File: config.mk
export PLATFORM = ihp-sg13g2
export DESIGN_NAME = mem_arbiter_ctrl
export DESIGN_NICKNAME = d
export VERILOG_FILES = /design/src/rtl/mem_arbiter_ctrl.sv
export SDC_FILE = /design/constraint.sdc
export NUM_CORES = 1
export LEC_CHECK = 0
export ABC_AREA = 1
export BUFFER_PORTS_ARGS = -buffer_cell sg13g2_buf_2
export CAP_MARGIN = 20
export CORE_ASPECT_RATIO = 0.8
export CORE_MARGIN = 24
export CORE_UTILIZATION = 32
export CTS_CLUSTER_DIAMETER = 100
export CTS_CLUSTER_SIZE = 8
export DETAILED_ROUTE_END_ITERATION = 16
export GPL_ROUTABILITY_DRIVEN = 1
export SLEW_MARGIN = 20
export SYNTH_ARGS = -nofsm -noshare
export SYNTH_HDL_FRONTEND = slang
export SYNTH_SLANG_ARGS = --single-unit
File: constraint.sdc
create_clock -name CLK -period 4.6 [get_ports CLK]
set_input_delay 0.69 -clock CLK [delete_from_list [all_inputs] [get_ports CLK]]
set_output_delay 0.69 -clock CLK [all_outputs]
set_load 0.01 [all_outputs]
File: src/rtl/mem_arbiter_ctrl.sv
// mem_arbiter_ctrl: dcache/icache arbiter in front of the
// single-port RAM, with per-requester wait/load handshakes.
module mem_arbiter_ctrl #(
  parameter int ADDR_W = 32,
  parameter int DATA_W = 32
) (
  input  logic              CLK,
  input  logic              nRST,
  input  logic              dREN,
  input  logic              dWEN,
  input  logic [ADDR_W-1:0] daddr,
  input  logic [DATA_W-1:0] dstore,
  output logic              dwait,
  output logic [DATA_W-1:0] dload,
  input  logic              iREN,
  input  logic [ADDR_W-1:0] iaddr,
  output logic              iwait,
  output logic [DATA_W-1:0] iload,
  output logic              ramREN,
  output logic              ramWEN,
  output logic [ADDR_W-1:0] ramaddr,
  output logic [DATA_W-1:0] ramstore,
  input  logic [DATA_W-1:0] ramload,
  input  logic [1:0]        ramstate,
  output logic              ram_err,
  output logic [31:0]       dxfer_cnt,
  output logic [31:0]       ixfer_cnt
);

  localparam logic [1:0] RAM_ACCESS = 2'd2;
  localparam logic [1:0] RAM_ERROR  = 2'd3;

  typedef enum logic [1:0] {
    IDLE,
    DGRANT,
    IGRANT
  } state_t;

  state_t      state_q, state_d;
  logic        last_d_q, last_d_d;
  logic        err_q, err_d;
  logic [31:0] dcnt_q, dcnt_d;
  logic [31:0] icnt_q, icnt_d;

  logic dreq;
  logic ram_done;
  logic ram_bad;

  assign dreq     = dREN | dWEN;
  assign ram_bad  = (ramstate == RAM_ERROR);
  assign ram_done = (ramstate == RAM_ACCESS) | ram_bad;

  assign ram_err   = err_q;
  assign dxfer_cnt = dcnt_q;
  assign ixfer_cnt = icnt_q;

  // Grant decode, RAM drive and same-cycle completion handshake.
  always_comb begin
    state_d  = state_q;
    last_d_d = last_d_q;
    err_d    = err_q;
    dcnt_d   = dcnt_q;
    icnt_d   = icnt_q;
    dwait    = 1'b1;
    iwait    = 1'b1;
    dload    = '0;
    iload    = '0;
    ramREN   = 1'b0;
    ramWEN   = 1'b0;
    ramaddr  = '0;
    ramstore = '0;
    unique case (state_q)
      IDLE: begin
        if (dreq && iREN) begin
          state_d = last_d_q ? IGRANT : DGRANT;
        end else if (dreq) begin
          state_d = DGRANT;
        end else if (iREN) begin
          state_d = IGRANT;
        end
      end
      DGRANT: begin
        ramaddr  = daddr;
        ramstore = dstore;
        ramWEN   = dWEN;
        ramREN   = dREN & ~dWEN;
        if (!dreq) begin
          state_d = IDLE;
        end else if (ram_done) begin
          dwait    = 1'b0;
          dload    = dWEN ? '0 : ramload;
          dcnt_d   = dcnt_q + 32'd1;
          last_d_d = 1'b1;
          err_d    = err_q | ram_bad;
          state_d  = IDLE;
        end
      end
      IGRANT: begin
        ramaddr = iaddr;
        ramREN  = iREN;
        if (!iREN) begin
          state_d = IDLE;
        end else if (ram_done) begin
          iwait    = 1'b0;
          iload    = ramload;
          icnt_d   = icnt_q + 32'd1;
          last_d_d = 1'b0;
          err_d    = err_q | ram_bad;
          state_d  = IDLE;
        end
      end
      default: state_d = IDLE;
    endcase
  end

  // State, fairness bit, sticky error and transfer counters.
  always_ff @(posedge CLK or negedge nRST) begin
    if (!nRST) begin
      state_q  <= IDLE;
      last_d_q <= 1'b0;
      err_q    <= 1'b0;
      dcnt_q   <= '0;
      icnt_q   <= '0;
    end else begin
      state_q  <= state_d;
      last_d_q <= last_d_d;
      err_q    <= err_d;
      dcnt_q   <= dcnt_d;
      icnt_q   <= icnt_d;
    end
  end

endmodule

==> results.sh, run 1 <==
export IMPL_status="finished with violations"
export IMPL_violations="max-fanout violations"
export IMPL_clkLatencyLatePin_ns=0.29
export IMPL_antenna_found_initial=0
export IMPL_vdd_drop_max_v=0.002017
export IMPL_num_io_pins=332
export IMPL_use_metal2_pct=21.52
export IMPL_gr_usage_all_layers_pct=8.665
export IMPL_synthToLayoutAreaGrowth_pct=53.95
export IMPL_synth_fp_nets=686
export IMPL_holdCritPathClass="reg2reg"
export IMPL_cts_tree="built"
export IMPL_max_cap_violations=0
export IMPL_start_util_pct=32.70
export IMPL_clk_pin_slew_worst_paths_ns=0.03
export IMPL_finalSetupViolations=0
export IMPL_synth_top_cell_by_area="dfrbpq_1"
export IMPL_gp_congestion=0.6839
export IMPL_synthFlopType="dfrbpq_1"
export IMPL_finClkSkew_ns=0.003458
export IMPL_wl_um=26460
export IMPL_grt_first_pass_wirelength_um=37170
export IMPL_reg2reg_slack_ns=2.49
export IMPL_crit_fanout=8
export IMPL_p_leak_nw=766.4
export IMPL_cp_required_ns=3.91
export IMPL_clock_path_buffers=2
export IMPL_worst_pin_slew_ns=0.3350
export IMPL_multi_input_area_mm2=0.003186
export IMPL_busiest_layer="Metal2"
export IMPL_die_h_um=183.0
export IMPL_synth_top_cell_area_share_pct=45.71
export IMPL_layout_nets=1052
export IMPL_ant_nets=0
export IMPL_vias=4581
export IMPL_root_buffer="buf_8"
export IMPL_slowest_delay_ns=0.30
export IMPL_port_buffer_count=331
export IMPL_ys_top_cells_by_area="dfrbpq_1, nor2_1, inv_1"
export IMPL_drcViolationCount=0
export IMPL_gr_usage_metal3_pct=14.00
export IMPL_grt_max_degree=17
export IMPL_yosysMostFrequentCell="inv_1"
export IMPL_worst_path_max_delay_cell="nor2b_1"
export IMPL_synthesis_area_mm2=0.007288
export IMPL_seq_area_frac_synth_pct=45.71
export IMPL_synth_seq_cells=68
export IMPL_ys_warn_count=1
export IMPL_startpoint_type="input pin"
export IMPL_diodes=0
export IMPL_cts_setup_buffers=0
export IMPL_metal4_usage_pct=0
export IMPL_setup_ws_ns=1.987
export IMPL_postCtsHoldBufs=0
export IMPL_globalRouteOverflowTotal=0
export IMPL_crit_path_end_kind="primary output"
export IMPL_regArea_mm2=0.003331
export IMPL_period_share_pct=56.81
export IMPL_worstSetupPathType="in2out"
export IMPL_slew_headroom_pct=86.64
export IMPL_clock_sinks=68
export IMPL_cts_buffers=17
export IMPL_fmax_mhz=382.6
export IMPL_synth_common_cells="inv_1, nor2_1, dfrbpq_1"
export IMPL_die_w_um=216.7
export IMPL_drt_iter0_markers=188
export IMPL_dp_hpwl_um=23310
export IMPL_cts_htree_levels=4
export IMPL_p_per_area_mw_per_mm2=200.6
export IMPL_vias_per_cell=4.942
export IMPL_drv_fanout=1
export IMPL_syn_avg_cell_area_um2=13.23
export IMPL_nWellTaps=0
export IMPL_cts_repair_resized=0
export IMPL_yosys_cell_types_count=25
export IMPL_setup_tns_ns=0
export IMPL_die_area_mm2=0.03966
export IMPL_first_pass_iters=4
export IMPL_syn_inst=551
export IMPL_arrival_ns=1.92
export IMPL_wire_per_inst_um=28.54
export IMPL_grt_pass1_vias=4696
export IMPL_final_hold_viol_count=0
export IMPL_rows=35
export IMPL_drv_slew=0
export IMPL_fin_crit_ns=2.613
export IMPL_fillers=1354
export IMPL_drive_gt1_share_pct=39.27
export IMPL_holdWs_ns=0.2704
export IMPL_place_ws_ns=1.904
export IMPL_crit_chain="buf_2 > nand3_1 > nor2b_1 > inv_1 > buf_1 > buf_1 > nor2_1 > buf_2"
export IMPL_rsz0062_at_grt="false"
export IMPL_core_mm2=0.02229
## cells in the final DEF, fill, tap and decap left out
cell type,n
xnor2_1,28
a22oi_1,1
nor3_2,5
nand2b_1,3
buf_2,331
nor4_1,3
nor2b_1,42
nand2_1,64
nand3_1,16
inv_1,126
inv_4,1
buf_16,16
nand2_2,4
a21oi_1,21
nor2b_2,1
nand3b_1,1
o21ai_1,38
inv_2,1
and2_1,2
dfrbpq_1,68
xor2_1,12
buf_1,34
nor2_2,4
nor2_1,88
nor3_1,9
buf_8,1
nand4_1,7
## flip-flops by register name, summed over array words and instances (netlist names)
signal and flops:
dxfer_cnt 32, ixfer_cnt 32, state_q 2, last_d_q 1, ram_err 1
## final timing paths
check | start | endpoint | depth (start not counted)
worst min register to register | ixfer_cnt[31] | ixfer_cnt[31] | 1
worst max-delay path | iREN | iload[18] | 8
min in group asynchronous | nRST | dxfer_cnt[19] | 1
max in group asynchronous | nRST | ixfer_cnt[10] | 5
worst max register to register | state_q[0] | ixfer_cnt[31] | 12
worst min-delay path | ixfer_cnt[31] | ixfer_cnt[31] | 1
## power by group
group	switching (mW)	total, mW	internal (mW)
logic	0.375	0.631	0.256
registers	0.0255	0.879	0.853
clock network	0.214	0.742	0.527
## layer usage
layer,vias to the layer above,routed length [µm],part of all wire [%]
Metal1,2452,-,-
Metal2,2074,14630,55
Metal3,52,11600,44
Metal4,3,225,0.85
Metal5,-,9,0.034
## kinds of logic after synthesis
family / Yosys count / share of synthesized area (%)
compound gates: 60 / 7.493
xor+xnor: 40 / 7.966
buf+inv: 134 / 10.58
flops: 68 / 45.71
simple gates: 249 / 28.26
## stage by stage
stage	area [µm²]	power, mW	utilization, %	instances
2_1_floorplan	7288	1.160	-	551
3_3_place_gp	10410	1.509	46.68	898
3_5_place_dp	10410	1.509	46.68	898
4_1_cts	11220	2.263	50.34	927
5_1_grt	11220	2.349	50.34	927
6_report	11220	2.251	50.34	927
## critical path, delay by kind of cell
kind,cells,cell delay (ns)
buf+inv,5,0.74
simple gates,3,0.49
## layout make-up
class | count | share of cell area (%)
Sequential cell | 68 | 29.69
Timing Repair Buffer | 365 | 28.96
Clock inverter | 12 | 0.5822
Clock buffer | 17 | 6.679
Inverter | 116 | 5.692
Multi-Input combinational cell | 349 | 28.40
Power figures use the tool's default switching activity.
==> run 2: changes to the inputs <==
--- a/config.mk
+++ b/config.mk
@@ -5,7 +5,7 @@
 export SDC_FILE = /design/constraint.sdc
 export NUM_CORES = 1
 export LEC_CHECK = 0
-export ABC_AREA = 1
+export ABC_AREA = 0
 export BUFFER_PORTS_ARGS = -buffer_cell sg13g2_buf_2
 export CAP_MARGIN = 20
 export CORE_ASPECT_RATIO = 0.8
==> constraint.sdc (replaced) <==
create_clock -name CLK -period 2.5 [get_ports CLK]
set_input_delay 0.375 -clock CLK [delete_from_list [all_inputs] [get_ports CLK]]
set_output_delay 0.375 -clock CLK [all_outputs]
set_load 0.01 [all_outputs]
==> results.sh, run 2 <==
export IMPL_status="finished with violations"
export IMPL_violations="max-fanout violations"
export IMPL_synth_top_cell_by_area="dfrbpq_1"
export IMPL_crit_chain="nand3b_1 > nor2_1 > buf_1 > buf_1 > and2_1 > buf_2"
export IMPL_clk_pin_slew_worst_paths_ns=0.03
export IMPL_wire_per_inst_um=33.10
export IMPL_synth_fp_nets=585
export IMPL_yosys_cell_types_count=30
export IMPL_ant_nets=0
export IMPL_port_buffer_count=331
export IMPL_syn_inst=450
export IMPL_clock_path_buffers=2
export IMPL_synth_common_cells="and2_1, dfrbpq_1, xnor2_1"
export IMPL_synthToLayoutAreaGrowth_pct=53.29
export IMPL_yosysMostFrequentCell="and2_1"
export IMPL_die_h_um=181.8
export IMPL_place_area_mm2=0.01017
export IMPL_drt_iter0_markers=289
export IMPL_crit_top_cell="buf_1"
export IMPL_grt_max_degree=17
export IMPL_cts_tree="built"
export IMPL_slowest_delay_ns=0.27
export IMPL_critPathBufInv=3
export IMPL_vdd_drop_max_v=0.005313
export IMPL_ys_warn_count=1
export IMPL_synth_top_cell_area_share_pct=46.51
export IMPL_max_cap_violations=0
export IMPL_synthFlopType="dfrbpq_1"
export IMPL_drcViolationCount=0
export IMPL_postCtsHoldBufs=0
export IMPL_setup_tns_ns=0
export IMPL_die_w_um=215.3
export IMPL_wl_um=27080
export IMPL_grt_pass1_vias=4559
export IMPL_synth_seq_cells=68
export IMPL_holdCritPathClass="in2reg"
export IMPL_vias_per_cell=5.336
export IMPL_reg2reg_slack_ns=0.90
export IMPL_die_area_mm2=0.03914
export IMPL_dp_cells=789
export IMPL_root_buffer="buf_8"
export IMPL_dp_hpwl_um=23900
export IMPL_period_share_pct=77.74
export IMPL_arrival_ns=1.57
export IMPL_drv_fanout=1
export IMPL_seq_area_frac_synth_pct=46.51
export IMPL_layout_nets=943
export IMPL_num_io_pins=332
export IMPL_holdWs_ns=0.2487
export IMPL_nWellTaps=0
export IMPL_fin_crit_ns=1.943
export IMPL_fin_area_mm2=0.01098
export IMPL_p_leak_nw=730.8
export IMPL_core_mm2=0.02147
export IMPL_worstSetupPathType="reg2out"
export IMPL_cp_required_ns=2.12
export IMPL_cts_repair_resized=0
export IMPL_critPathTopFamily="simple AND/OR/NAND/NOR gates"
export IMPL_final_hold_viol_count=0
export IMPL_fin_cells=818
export IMPL_fmax_mhz=514.5
export IMPL_rsz0062_at_grt="false"
export IMPL_clock_sinks=68
export IMPL_cts_buffers=17
export IMPL_layout_common_cells="buf_2, and2_1, dfrbpq_1"
export IMPL_antenna_found_initial=0
export IMPL_rows=34
export IMPL_layout_commonest_cell="buf_2"
export IMPL_crit_path_end_kind="primary output"
export IMPL_cts_htree_levels=4
export IMPL_syn_avg_cell_area_um2=15.92
export IMPL_p_per_area_mw_per_mm2=359.8
export IMPL_gp_congestion=0.6161
export IMPL_cts_setup_buffers=0
export IMPL_finalSetupViolations=0
export IMPL_gr_usage_all_layers_pct=8.918
export IMPL_grt_first_pass_wirelength_um=37840
export IMPL_start_util_pct=33.37
export IMPL_worst_path_max_delay_cell="nor2_1"
export IMPL_diodes=0
export IMPL_drive_gt1_share_pct=43.15
export IMPL_crit_fanout=8
export IMPL_fillers=1280
export IMPL_synthesis_area_mm2=0.007163
export IMPL_worst_pin_slew_ns=0.3415
export IMPL_ys_top_cells_by_area="dfrbpq_1, and2_1, xnor2_1"
export IMPL_clkLatencyLatePin_ns=0.29
export IMPL_slew_headroom_pct=86.38
export IMPL_finClkSkew_ns=0.005282
export IMPL_startpoint_type="flip-flop"
export IMPL_drv_slew=0
export IMPL_first_pass_iters=4
export IMPL_globalRouteOverflowTotal=0
export IMPL_vias=4365
run 2: routing by layer:
metal	routed length, µm	global-route usage [%]	up-vias
Metal3	10910	13.14	48
Metal2	15870	23.56	2057
Metal5	0	0	-
Metal1	-	-	2260
Metal4	293	0	0
run 2: stage by stage:
| step | util [%] | power, mW | setup slack [ns] |
|---|---|---|---|
| 6_report | 51.15 | 3.950 | 0.5565 |
| 5_1_grt | 51.15 | 4.114 | 0.3790 |
| 4_1_cts | 51.15 | 3.984 | 0.5117 |
| 3_5_place_dp | 47.35 | 2.607 | 0.6580 |
| 3_3_place_gp | 47.35 | 2.589 | 0.7167 |
| 2_1_floorplan | - | 2.097 | 1.102 |
run 2: layout make-up:
cell class	instances	area, µm²	share of cell area [%]
multi-input combinational	316	3364	30.63
inverter	38	206.8	1.884
clock buffer	17	749.3	6.824
sequential	68	3331	30.34
clock inverter	12	65.32	0.5948
timing repair buffer	367	3264	29.73
run 2: where the power goes:
group          total (mW)  switching [mW]  internal (mW)
combinational       0.956           0.516          0.440
sequential           1.64          0.0684           1.57
clock                1.36           0.385          0.970
total                3.95           0.969           2.98
run 2: cell families (layout without fill, tap and decap cells):
family	Yosys count	in the layout	share of synthesized area [%]
XOR/XNOR	64	64	12.97
AND/OR/NAND/NOR	216	216	28.50
AO/OA/AOI/OAI	36	36	5.480
buffers and inverters	66	434	6.536
flip-flops	68	68	46.51
run 2: worst register-to-register path, stage by stage (launching register included):
cell	delay (ns)
dfrbpq_1	0.23
and2_1	0.15
nand4_1	0.22
nor4_2	0.32
buf_1	0.25
nand4_1	0.18
xnor2_1	0.13
run 2: path summary, 6_finish.rpt:
check | cells after the start | end | startpoint
setup reg to reg | 6 | ixfer_cnt[27] | state_q[1]
max in group asynchronous | 3 | ixfer_cnt[15] | nRST
hold / removal | 3 | state_q[1] | iREN
hold reg to reg | 1 | ixfer_cnt[31] | ixfer_cnt[31]
setup / recovery | 6 | dload[7] | state_q[0]
min in group asynchronous | 1 | ixfer_cnt[14] | nRST
==> run 3: changes to the inputs <==
--- a/config.mk
+++ b/config.mk
@@ -5,7 +5,7 @@
 export SDC_FILE = /design/constraint.sdc
 export NUM_CORES = 1
 export LEC_CHECK = 0
-export ABC_AREA = 0
+export ABC_AREA = 1
 export BUFFER_PORTS_ARGS = -buffer_cell sg13g2_buf_2
 export CAP_MARGIN = 20
 export CORE_ASPECT_RATIO = 0.8
@@ -15,6 +15,7 @@
 export CTS_CLUSTER_SIZE = 8
 export DETAILED_ROUTE_END_ITERATION = 16
 export GPL_ROUTABILITY_DRIVEN = 1
+export PLACE_DENSITY = 0.66
 export SLEW_MARGIN = 20
 export SYNTH_ARGS = -nofsm -noshare
 export SYNTH_HDL_FRONTEND = slang
==> constraint.sdc (replaced) <==
create_clock -name CLK -period 1.7 [get_ports CLK]
set_input_delay 0.255 -clock CLK [delete_from_list [all_inputs] [get_ports CLK]]
set_output_delay 0.255 -clock CLK [all_outputs]
set_load 0.01 [all_outputs]
==> results.sh, run 3 (synthesized netlist as in run 1, its figures left out) <==
export IMPL_r2r_start="state_q[0]"
export IMPL_metal4_length_um=546
export IMPL_synthToLayoutAreaGrowth_pct=61.22
export IMPL_drv_slew=0
export IMPL_nWellTaps=0
export IMPL_globalRouteOverflowTotal=0
export IMPL_dp_hpwl_um=24120
export IMPL_status="finished with violations"
export IMPL_fin_crit_ns=1.654
export IMPL_layout_common_cells="buf_2, inv_1, nor2_1"
export IMPL_wl_um=27200
export IMPL_gr_usage_all_layers_pct=8.832
export IMPL_crit_top_cell="buf_8"
export IMPL_reg2reg_to="ixfer_cnt[22]"
export IMPL_layout_nets=1098
export IMPL_finClkSkew_ns=0.004564
export IMPL_cts_tree="built"
export IMPL_startpoint_type="flip-flop"
export IMPL_p_int_mw=4.514
export IMPL_die_w_um=216.7
export IMPL_cp_required_ns=1.44
export IMPL_grt_first_pass_wirelength_um=38070
export IMPL_grt_pass1_vias=4777
export IMPL_finalSetupViolations=0
export IMPL_gp_congestion=0.6858
export IMPL_layout_commonest_cell="buf_2"
export IMPL_postCtsHoldBufs=0
export IMPL_antenna_found_initial=0
export IMPL_p_per_area_mw_per_mm2=526.6
export IMPL_cp_endpoint="iload[19]"
export IMPL_final_hold_viol_count=0
export IMPL_slowest_delay_ns=0.19
export IMPL_crit_path_end_kind="primary output"
export IMPL_first_pass_iters=4
export IMPL_cts_htree_levels=4
export IMPL_diodes=0
export IMPL_violations="max-fanout violations"
export IMPL_vias=4836
export IMPL_holdCritPathClass="in2reg"
export IMPL_core_mm2=0.02229
export IMPL_power_frac_comb_pct=29.3
export IMPL_crit_start="state_q[0]"
export IMPL_place_area_mm2=0.01067
export IMPL_dp_cells=932
export IMPL_drive_gt1_share_pct=40.60
export IMPL_clkLatencyLatePin_ns=0.29
export IMPL_period_share_pct=97.31
export IMPL_slew_headroom_pct=89.16
export IMPL_arrival_ns=1.40
export IMPL_root_buffer="buf_8"
export IMPL_port_buffer_count=331
export IMPL_clock_sinks=68
export IMPL_fin_cells=973
export IMPL_crit_fanout=8
export IMPL_worstSetupPathType="reg2out"
export IMPL_crit_chain="inv_4 > nand3_1 > nor2b_1 > buf_2 > buf_2 > inv_4 > buf_8 > buf_8 > buf_8 > buf_8 > nor2_1 > buf_2"
export IMPL_clk_pin_slew_worst_paths_ns=0.03
export IMPL_reg2reg_slack_ns=0.05
export IMPL_worst_pin_slew_ns=0.2719
export IMPL_fmax_mhz=604.5
export IMPL_worst_path_max_delay_cell="dfrbpq_2"
export IMPL_start_util_pct=32.70
export IMPL_reg2regPathDepth=13
export IMPL_ant_nets=0
export IMPL_p_switching_mw=1.673
export IMPL_grt_max_degree=17
export IMPL_rows=35
export IMPL_drt_iter0_markers=233
export IMPL_drv_fanout=1
export IMPL_finalPower_mw=6.188
export IMPL_wire_per_inst_um=27.95
export IMPL_vdd_drop_max_v=0.007875
export IMPL_cts_buffers=17
export IMPL_clkPwrFrac_pct=32.3
export IMPL_vias_per_cell=4.970
export IMPL_drt_metal2_wl_um=15130
export IMPL_num_io_pins=332
export IMPL_die_area_mm2=0.03966
export IMPL_max_cap_violations=0
export IMPL_p_sw_share_pct=27.03
export IMPL_die_h_um=183.0
export IMPL_fin_area_mm2=0.01175
export IMPL_p_leak_nw=738.1
export IMPL_route_metal3_wl_um=11520
export IMPL_rsz0062_at_grt="true"
export IMPL_drcViolationCount=0
export IMPL_pwr_share_seq_pct=38.5
export IMPL_clock_path_buffers=2
## run 3: changes by cell type in the layout (fill, tap and decap cells not counted), moves of 14 or more
cell / previous run / this run
and2_1: 107 / 2
inv_1: 50 / 123
nor2_1: 12 / 85
nor2b_1: 3 / 40
a21oi_1: 0 / 21
buf_1: 36 / 68
xnor2_1: 50 / 28
nand2_1: 19 / 62
o21ai_1: 2 / 38
nand4_1: 21 / 7
a22oi_1: 32 / 1
## run 3: critical path, delay by kind of cell (launching register included)
kind | cells | cell delay (ns)
flip-flops | 1 | 0.19
AND/OR/NAND/NOR | 3 | 0.24
buffers and inverters | 9 | 0.67
## run 3: cell type report
type	instances	area (µm²)
inverter	116	647.7
clock buffer	17	749.3
sequential	68	3337
clock inverter	12	65.32
fill	1336	10540
multi-input combinational	349	3259
timing repair buffer	411	3692
## run 3: what timing repair did
action,CTS,global route
endpoints found under the setup margin,15,25
pin swaps,0,10
gates cloned,0,0
setup buffers,2,10
resized for setup,9,25
## run 3: power groups by stage
stage	registers (mW)	clock network (mW)	logic (mW)
after detailed placement	2.39	0	1.74
after CTS	2.38	2.03	1.76
after global placement	2.39	0	1.74
after floorplan	2.40	0	0.735
final	2.38	2.00	1.81
after global routing	2.39	2.10	1.95
## run 3: routing by layer
layer,share of wire [%],up-vias,track usage (%)
Metal1,-,2549,-
Metal2,56,2211,22.53
Metal3,42,76,13.81
Metal4,2.0,0,0
Metal5,0,-,0
## run 3: worst min path at each step
| stage | start | end | slack [ns] | cells past startpoint |
|---|---|---|---|---|
| 5_1_grt | ramstate[0] | ram_err | 0.15 | 3 |
| 3_5_place_dp | ixfer_cnt[31] | ixfer_cnt[31] | 0.27 | 1 |
| 4_1_cts | ramstate[0] | ram_err | 0.14 | 3 |
| 2_1_floorplan | ixfer_cnt[31] | ixfer_cnt[31] | 0.28 | 1 |
| 6_report | ramstate[0] | ram_err | 0.16 | 3 |
| 3_3_place_gp | ixfer_cnt[31] | ixfer_cnt[31] | 0.27 | 1 |
## run 3: stage by stage
stage / hold slack [ns] / util [%] / setup slack [ns] / setup TNS, ns
after detailed placement: 0.2725 / 47.88 / -0.07025 / -0.5984
after global routing: 0.1450 / 52.71 / -0.1096 / -0.8735
final: 0.1583 / 52.71 / 0.04569 / 0
after global placement: 0.2674 / 47.88 / -0.02633 / -0.06018
after CTS: 0.1424 / 51.79 / -0.003673 / -0.003673
after floorplan: 0.2811 / - / 0.02020 / 0
